[config.mk]
export PLATFORM = ihp-sg13g2
export DESIGN_NAME = mem_arbiter_flat
export DESIGN_NICKNAME = d
export VERILOG_FILES = /design/src/rtl/mem_arb_pkg.sv /design/src/rtl/mem_arbiter_if.sv /design/src/rtl/mem_arb_watchdog.sv /design/src/rtl/mem_arbiter.sv /design/src/flat_wrapper.sv
export SDC_FILE = /design/constraint.sdc
export NUM_CORES = 1
export LEC_CHECK = 0
export ABC_AREA = 0
export BUFFER_PORTS_ARGS = -buffer_cell sg13g2_buf_2
export CAP_MARGIN = 20
export CORE_MARGIN = 20
export CORE_UTILIZATION = 50
export DETAILED_ROUTE_END_ITERATION = 8
export PLACE_DENSITY = 0.8
export SLEW_MARGIN = 40
export SYNTH_ARGS = -nofsm -noshare
export SYNTH_HDL_FRONTEND = slang
export SYNTH_HIERARCHICAL = 1
export SYNTH_SLANG_ARGS = --single-unit
[constraint.sdc]
create_clock -name clk -period 1.5 [get_ports clk]
set_input_delay 0.15 -clock clk [delete_from_list [all_inputs] [get_ports clk]]
set_output_delay 0.15 -clock clk [all_outputs]
set_load 0.03 [all_outputs]
[src/rtl/mem_arb_pkg.sv]
// Shared state/owner types and AddrMode encodings for the memory arbiter.
package mem_arb_pkg;

    typedef enum logic [1:0] {IDLE, ACCESS, RESP} arb_state_t;
    typedef enum logic {OWN_I, OWN_D} owner_t;

    localparam logic [2:0] MODE_LB  = 3'b000;
    localparam logic [2:0] MODE_LH  = 3'b001;
    localparam logic [2:0] MODE_LW  = 3'b010;
    localparam logic [2:0] MODE_LBU = 3'b011;
    localparam logic [2:0] MODE_LHU = 3'b100;
    localparam logic [2:0] MODE_SB  = 3'b101;
    localparam logic [2:0] MODE_SH  = 3'b110;
    localparam logic [2:0] MODE_SW  = 3'b111;

    function automatic logic is_store(input logic [2:0] mode);
        return (mode == MODE_SB) || (mode == MODE_SH) || (mode == MODE_SW);
    endfunction

endpackage

[src/rtl/mem_arbiter_if.sv]
// Fetch, load/store and backing-memory signals of the arbiter.
// err exists only when MEM_ARB_TIMEOUT_EN is defined.
interface mem_arbiter_if #(
    parameter int DATA_WIDTH = 32,
    parameter int ADDR_WIDTH = 32
);
    logic                  if_req;
    logic [ADDR_WIDTH-1:0] if_addr;
    logic                  if_ready;
    logic [DATA_WIDTH-1:0] if_rdata;

    logic                  d_req;
    logic [ADDR_WIDTH-1:0] d_addr;
    logic [2:0]            d_addr_mode;
    logic [DATA_WIDTH-1:0] d_wdata;
    logic                  d_ready;
    logic [DATA_WIDTH-1:0] d_rdata;

    logic                  m_req;
    logic [ADDR_WIDTH-1:0] m_addr;
    logic [2:0]            m_addr_mode;
    logic                  m_we;
    logic [DATA_WIDTH-1:0] m_wdata;
    logic [DATA_WIDTH-1:0] m_rdata;
    logic                  m_ack;

    logic                  busy;
`ifdef MEM_ARB_TIMEOUT_EN
    logic                  err;

    modport slave (
        input  if_req, if_addr, d_req, d_addr, d_addr_mode, d_wdata, m_rdata, m_ack,
        output if_ready, if_rdata, d_ready, d_rdata,
        output m_req, m_addr, m_addr_mode, m_we, m_wdata, busy, err
    );
    modport master (
        output if_req, if_addr, d_req, d_addr, d_addr_mode, d_wdata, m_rdata, m_ack,
        input  if_ready, if_rdata, d_ready, d_rdata,
        input  m_req, m_addr, m_addr_mode, m_we, m_wdata, busy, err
    );
`else
    modport slave (
        input  if_req, if_addr, d_req, d_addr, d_addr_mode, d_wdata, m_rdata, m_ack,
        output if_ready, if_rdata, d_ready, d_rdata,
        output m_req, m_addr, m_addr_mode, m_we, m_wdata, busy
    );
    modport master (
        output if_req, if_addr, d_req, d_addr, d_addr_mode, d_wdata, m_rdata, m_ack,
        input  if_ready, if_rdata, d_ready, d_rdata,
        input  m_req, m_addr, m_addr_mode, m_we, m_wdata, busy
    );
`endif

endinterface

[src/rtl/mem_arb_watchdog.sv]
// Counts consecutive ACCESS cycles; expired flags the last allowed cycle without an ack.
module mem_arb_watchdog #(
    parameter int TIMEOUT_CYCLES = 64
) (
    input  logic clk,
    input  logic rst,
    input  logic run,
    output logic expired
);
    localparam int CW = $clog2(TIMEOUT_CYCLES + 1);

    logic [CW-1:0] cnt_q, cnt_d;

    // Counter sits at zero outside ACCESS, so each new ACCESS starts fresh.
    always_comb begin
        cnt_d = run ? cnt_q + CW'(1) : '0;
    end

    always_ff @(posedge clk) begin
        if (rst) cnt_q <= '0;
        else     cnt_q <= cnt_d;
    end

    assign expired = run && (cnt_q == CW'(TIMEOUT_CYCLES - 1));

endmodule

[src/rtl/mem_arbiter.sv]
// Shares one variable-latency memory port between fetch and load/store, data first.
// Define MEM_ARB_TIMEOUT_EN to add an ACCESS watchdog and the err output.
module mem_arbiter #(
    parameter int DATA_WIDTH     = 32,
    parameter int ADDR_WIDTH     = 32,
    parameter int MAX_D_STREAK   = 4,
    parameter int TIMEOUT_CYCLES = 64
) (
    input logic          clk,
    input logic          rst,
    mem_arbiter_if.slave bus
);
    import mem_arb_pkg::*;

    localparam logic [3:0] STREAK_MAX = 4'(MAX_D_STREAK);

    if (MAX_D_STREAK < 1 || MAX_D_STREAK > 15) begin : g_bad_streak
        $error("mem_arbiter: MAX_D_STREAK must be in 1..15");
    end
    if (TIMEOUT_CYCLES < 1) begin : g_bad_timeout
        $error("mem_arbiter: TIMEOUT_CYCLES must be at least 1");
    end

    arb_state_t            state_q, state_d;
    owner_t                owner_q, owner_d;
    logic [3:0]            streak_q, streak_d;
    logic                  m_req_q, m_req_d;
    logic [ADDR_WIDTH-1:0] m_addr_q, m_addr_d;
    logic [2:0]            m_addr_mode_q, m_addr_mode_d;
    logic                  m_we_q, m_we_d;
    logic [DATA_WIDTH-1:0] m_wdata_q, m_wdata_d;
    logic                  if_ready_q, if_ready_d;
    logic                  d_ready_q, d_ready_d;
    logic [DATA_WIDTH-1:0] if_rdata_q, if_rdata_d;
    logic [DATA_WIDTH-1:0] d_rdata_q, d_rdata_d;
    logic                  pick_data;

`ifdef MEM_ARB_TIMEOUT_EN
    logic err_q, err_d;
    logic wd_expired;

    mem_arb_watchdog #(.TIMEOUT_CYCLES(TIMEOUT_CYCLES)) u_watchdog (
        .clk     (clk),
        .rst     (rst),
        .run     (state_q == ACCESS),
        .expired (wd_expired)
    );
`endif

    always_comb begin
        state_d       = state_q;
        owner_d       = owner_q;
        streak_d      = streak_q;
        m_req_d       = m_req_q;
        m_addr_d      = m_addr_q;
        m_addr_mode_d = m_addr_mode_q;
        m_we_d        = m_we_q;
        m_wdata_d     = m_wdata_q;
        if_ready_d    = 1'b0;
        d_ready_d     = 1'b0;
        if_rdata_d    = if_rdata_q;
        d_rdata_d     = d_rdata_q;
        // Fetch wins a contested slot only once data has used up its streak.
        pick_data     = bus.d_req && !(bus.if_req && streak_q == STREAK_MAX);
`ifdef MEM_ARB_TIMEOUT_EN
        err_d         = 1'b0;
`endif
        case (state_q)
            IDLE: begin
                if (bus.if_req || bus.d_req) begin
                    state_d = ACCESS;
                    m_req_d = 1'b1;
                    if (pick_data) begin
                        owner_d       = OWN_D;
                        m_addr_d      = bus.d_addr;
                        m_addr_mode_d = bus.d_addr_mode;
                        m_wdata_d     = bus.d_wdata;
                        if (!bus.if_req)                streak_d = '0;
                        else if (streak_q < STREAK_MAX) streak_d = streak_q + 4'd1;
                    end else begin
                        owner_d       = OWN_I;
                        m_addr_d      = bus.if_addr;
                        m_addr_mode_d = MODE_LW;
                        m_wdata_d     = '0;
                        streak_d      = '0;
                    end
                    m_we_d = is_store(m_addr_mode_d);
                end
            end
            ACCESS: begin
                if (bus.m_ack) begin
                    m_req_d = 1'b0;
                    state_d = RESP;
                    if (owner_q == OWN_D) begin
                        d_ready_d = 1'b1;
                        d_rdata_d = is_store(m_addr_mode_q) ? '0 : bus.m_rdata;
                    end else begin
                        if_ready_d = 1'b1;
                        if_rdata_d = bus.m_rdata;
                    end
                end
`ifdef MEM_ARB_TIMEOUT_EN
                else if (wd_expired) begin
                    m_req_d = 1'b0;
                    state_d = RESP;
                    err_d   = 1'b1;
                    if (owner_q == OWN_D) begin
                        d_ready_d = 1'b1;
                        d_rdata_d = '0;
                    end else begin
                        if_ready_d = 1'b1;
                        if_rdata_d = '0;
                    end
                end
`endif
            end
            RESP:    state_d = IDLE;
            default: state_d = IDLE;
        endcase
    end

    always_ff @(posedge clk) begin
        if (rst) begin
            state_q       <= IDLE;
            owner_q       <= OWN_I;
            streak_q      <= '0;
            m_req_q       <= 1'b0;
            m_addr_q      <= '0;
            m_addr_mode_q <= 3'b000;
            m_we_q        <= 1'b0;
            m_wdata_q     <= '0;
            if_ready_q    <= 1'b0;
            d_ready_q     <= 1'b0;
            if_rdata_q    <= '0;
            d_rdata_q     <= '0;
`ifdef MEM_ARB_TIMEOUT_EN
            err_q         <= 1'b0;
`endif
        end else begin
            state_q       <= state_d;
            owner_q       <= owner_d;
            streak_q      <= streak_d;
            m_req_q       <= m_req_d;
            m_addr_q      <= m_addr_d;
            m_addr_mode_q <= m_addr_mode_d;
            m_we_q        <= m_we_d;
            m_wdata_q     <= m_wdata_d;
            if_ready_q    <= if_ready_d;
            d_ready_q     <= d_ready_d;
            if_rdata_q    <= if_rdata_d;
            d_rdata_q     <= d_rdata_d;
`ifdef MEM_ARB_TIMEOUT_EN
            err_q         <= err_d;
`endif
        end
    end

    assign bus.m_req       = m_req_q;
    assign bus.m_addr      = m_addr_q;
    assign bus.m_addr_mode = m_addr_mode_q;
    assign bus.m_we        = m_we_q;
    assign bus.m_wdata     = m_wdata_q;
    assign bus.if_ready    = if_ready_q;
    assign bus.if_rdata    = if_rdata_q;
    assign bus.d_ready     = d_ready_q;
    assign bus.d_rdata     = d_rdata_q;
    assign bus.busy        = (state_q != IDLE);
`ifdef MEM_ARB_TIMEOUT_EN
    assign bus.err         = err_q;
`endif

endmodule
[src/flat_wrapper.sv]
// flat-port wrapper written by rule: the top's interface ports become plain ports
module mem_arbiter_flat import mem_arb_pkg::*;
#(
    parameter int DATA_WIDTH     = 32,
    parameter int ADDR_WIDTH     = 32,
    parameter int MAX_D_STREAK   = 4,
    parameter int TIMEOUT_CYCLES = 64
)
  (clk, rst, bus_if_req, bus_if_addr, bus_d_req, bus_d_addr, bus_d_addr_mode, bus_d_wdata, bus_m_rdata, bus_m_ack, bus_if_ready, bus_if_rdata, bus_d_ready, bus_d_rdata, bus_m_req, bus_m_addr, bus_m_addr_mode, bus_m_we, bus_m_wdata, bus_busy);
  mem_arbiter_if #(.DATA_WIDTH(DATA_WIDTH), .ADDR_WIDTH(ADDR_WIDTH)) bus_i ();
  input logic clk;
  input logic rst;
  input wire logic [$bits(bus_i.if_req)-1:0] bus_if_req;
  input wire logic [$bits(bus_i.if_addr)-1:0] bus_if_addr;
  input wire logic [$bits(bus_i.d_req)-1:0] bus_d_req;
  input wire logic [$bits(bus_i.d_addr)-1:0] bus_d_addr;
  input wire logic [$bits(bus_i.d_addr_mode)-1:0] bus_d_addr_mode;
  input wire logic [$bits(bus_i.d_wdata)-1:0] bus_d_wdata;
  input wire logic [$bits(bus_i.m_rdata)-1:0] bus_m_rdata;
  input wire logic [$bits(bus_i.m_ack)-1:0] bus_m_ack;
  output wire logic [$bits(bus_i.if_ready)-1:0] bus_if_ready;
  output wire logic [$bits(bus_i.if_rdata)-1:0] bus_if_rdata;
  output wire logic [$bits(bus_i.d_ready)-1:0] bus_d_ready;
  output wire logic [$bits(bus_i.d_rdata)-1:0] bus_d_rdata;
  output wire logic [$bits(bus_i.m_req)-1:0] bus_m_req;
  output wire logic [$bits(bus_i.m_addr)-1:0] bus_m_addr;
  output wire logic [$bits(bus_i.m_addr_mode)-1:0] bus_m_addr_mode;
  output wire logic [$bits(bus_i.m_we)-1:0] bus_m_we;
  output wire logic [$bits(bus_i.m_wdata)-1:0] bus_m_wdata;
  output wire logic [$bits(bus_i.busy)-1:0] bus_busy;
  assign bus_i.if_req = bus_if_req;
  assign bus_i.if_addr = bus_if_addr;
  assign bus_i.d_req = bus_d_req;
  assign bus_i.d_addr = bus_d_addr;
  assign bus_i.d_addr_mode = bus_d_addr_mode;
  assign bus_i.d_wdata = bus_d_wdata;
  assign bus_i.m_rdata = bus_m_rdata;
  assign bus_i.m_ack = bus_m_ack;
  assign bus_if_ready = bus_i.if_ready;
  assign bus_if_rdata = bus_i.if_rdata;
  assign bus_d_ready = bus_i.d_ready;
  assign bus_d_rdata = bus_i.d_rdata;
  assign bus_m_req = bus_i.m_req;
  assign bus_m_addr = bus_i.m_addr;
  assign bus_m_addr_mode = bus_i.m_addr_mode;
  assign bus_m_we = bus_i.m_we;
  assign bus_m_wdata = bus_i.m_wdata;
  assign bus_busy = bus_i.busy;
  mem_arbiter #(.DATA_WIDTH(DATA_WIDTH), .ADDR_WIDTH(ADDR_WIDTH), .MAX_D_STREAK(MAX_D_STREAK), .TIMEOUT_CYCLES(TIMEOUT_CYCLES)) u_core (.clk(clk), .rst(rst), .bus(bus_i));
endmodule
==> impl_results.md <==
* Status: finished with violations
* Failing checks: fanout limit, setup timing
* Initial antenna violation count at 0
* Slew @ Worst Pin at around 0.27 ns
* Seq cells post-synth at between 100 and 150
* Final setup vio count at 3
* Final Worst Setup Slack at -0.0734 ns
* Critical path class: flop to flop
* Final instance area at approximately 19000 um^2
* Cells along the critical path: nor2b_2 -> nand3_1 -> and3_2 -> buf_1 -> a221oi_1 -> dlygate4sd3_1
* N_diodes at 0
* Hold Crit Class: input pin to flop
* First-pass GRT wire length at around 56000 um
* Die height at ~190 um
* Fin Hold WS at roughly 0.033 ns
* Yosys warns at 4
* Routability cong. at roughly 0.61
* Area growth syn-to-layout at 62.9%
* Post-Place Cell Area at 14900 um^2
* Minimum clock period at 1.57 ns
* CP endpoint kind: flop
* Req. time, crit path at 1.75 ns
* IO buf count at roughly 270
* Vias per cell at roughly 5.6
* Pwr dens at roughly 600 nW/um^2
* Initial drt markers at around 590
* H-tree depth at 5
* Gr ovfl total at 0
* Crit Path Max Fanout at 5
* Max Cap Viol at 0
* Core area at between 20000 and 25000 um^2
* Tap Cells at 0
* Vias at ~7.4k
* Slew HR at 0.894
* Lkg Pwr at 0.412 uW
* Clk pin slew, worst setup/hold paths at approximately 0.030 ns
* Worst path max stage delay at 0.44 ns
* Routed wire per std cell at about 30 um
* Post-route DRC at 0
* Final-layout fill cell count at 741
* Total wire length at 39200 um
* DRT Pass-1 Iters at 5
* Pre-CTS setup slack at 0.257 ns
* Final net count at approximately 1.4k
* GRT Total Usage at 0.138
* Final Hold Fails at 0
* CTS tree: done
* Pin count of the biggest net entering global routing at 17
* Most frequent cells in the layout: buf_2, dfrbpq_1, tiehi
* Clk_skew at 0.00721 ns
* Final Cycle Share at 1.05
* Post-DRT Antenna Nets at 0
* Die Footprint at 36800 um^2
* Num rows at 39
* Hpwl dp at between 20000 and 25000 um
* Setup crit start kind: flop
* Sequential share of the synthesized area at 0.603
* Share of cells above drive strength 1 at 0.258
* Syn Area/Cell at 17.0 um^2
* TritonCTS Buffers at 49
* Root buffer cell: buf_8
* Finished Core Util at 0.841
* Initial core utilization at 0.516
* Fmax at approximately 640 MHz
* Synth unique cells at 27
* Max-fanout violation count at 1
* Vias in the first global route at approximately 7.2k
* Chip Width at between 150 and 200 um
* Post-Synthesis Cells at around 680
* Critical-path top delay cell: dlygate4sd3_1
* Buffer depth of the longest clock path at 3
* Post-synthesis instance area at ~12000 um^2
* Total clock sinks at ~140
* Final Max Tran Viols at 0
* Total power at roughly 11000 uW
* Leading cell type in the layout, fill and taps excluded: buf_2
* Worst-skew pair later-pin latency at around 0.37 ns
* Peak VDD IR at between 0.009 and 0.01 V
* Arrival @ worst endpoint at ~1.8 ns
* Io pins at ~270
logic make-up (layout without fill, tap and decap cells):
family	after synthesis	in the layout	synth area share
buffers and inverters	154	652	0.103
flip-flops	142	142	0.603
AO/OA/AOI/OAI	180	180	0.157
AND/OR/NAND/NOR	200	200	0.137
other	1	142	0.000629
final cells by class:
type	count	area, um^2	area share
inverters	103	562	0.0299
clock inverters	14	76.2	0.00405
tie cells	142	1030	0.0548
multi-input cells	380	3390	0.181
clock buffers	49	1500	0.0800
flip-flops and latches	142	6960	0.370
repair buffers	486	5270	0.280
Yosys cell counts:
cell / count / area (um^2)
nand4_1: 4 / 43.5
a221oi_1: 32 / 464
inv_2: 1 / 7.26
dfrbpq_1: 142 / 6960
buf_1: 16 / 116
and3_1: 1 / 12.7
tiehi: 1 / 7.26
buf_2: 25 / 227
nand2b_1: 2 / 18.1
nor2_1: 6 / 43.5
or2_1: 2 / 18.1
buf_16: 4 / 181
and2_1: 2 / 18.1
o21ai_1: 72 / 653
nand3b_1: 1 / 12.7
a21oi_2: 1 / 14.5
inv_1: 102 / 555
nor2b_1: 1 / 9.07
buf_4: 5 / 72.6
nor4_1: 1 / 10.9
nand3_1: 35 / 318
nand2_1: 140 / 1020
nor2b_2: 1 / 12.7
a21oi_1: 74 / 671
a21o_1: 1 / 12.7
nor2_2: 4 / 43.5
buf_8: 1 / 23.6
timing repair:
item,4_1_cts,5_1_grt
endpoints found under the setup margin,0,6
endpoints found under the hold margin,132,1
setup buffers,0,13
hold buffers,133,1
gates resized for setup,0,6
routing by layer:
layer	track usage	wire, um	vias to the layer above
Metal1	-	-	3456
Metal2	0.377	20500	3464
Metal3	0.185	15100	488
Metal4	0.0133	3610	2
Metal5	0	11	-
worst paths after layout:
check | start | slack [ns] | depth (start not counted) | end
setup / recovery | u_core/streak_q[2] | -0.07 | 6 | u_core/bus.m_addr[2]
hold / removal | bus_d_addr[19] | 0.03 | 3 | u_core/bus.m_addr[19]
setup reg to reg | u_core/streak_q[2] | -0.07 | 6 | u_core/bus.m_addr[2]
hold reg to reg | u_core/bus.m_wdata[8] | 0.28 | 2 | u_core/bus.m_wdata[8]
where the power goes:
group	total (uW)	switching (uW)	internal [uW]
Clock	4610	1420	3190
Combinational	1220	699	523
Sequential	5490	90.7	5400
registers in the layout, summed over array words and instances (netlist names):
register                cells
u_core/bus.d_rdata         32
u_core/bus.if_rdata        32
u_core/bus.m_addr          32
u_core/bus.m_wdata         32
u_core/streak_q             4
u_core/bus.m_addr_mode      3
u_core/state_q              2
u_core/bus.d_ready          1
u_core/bus.if_ready         1
u_core/bus.m_req            1
u_core/bus.m_we             1
u_core/owner_q              1
critical path: cells and delay by family, from the launching register on:
family	cells	cell delay (ns)
buffers and inverters	2	0.55
and+or+nand+nor	3	0.48
AOI/OAI and AO/OA	1	0.21
DFF	1	0.21
through the flow:
stage / setup TNS, ns / std cells
after floorplan: 0 / 818
after global placement: 0 / 1108
after detailed placement: 0 / 1108
after CTS: 0 / 1304
after global routing: -0.268 / 1316
final: -0.0903 / 1316
Power figures use the tool's default switching activity.
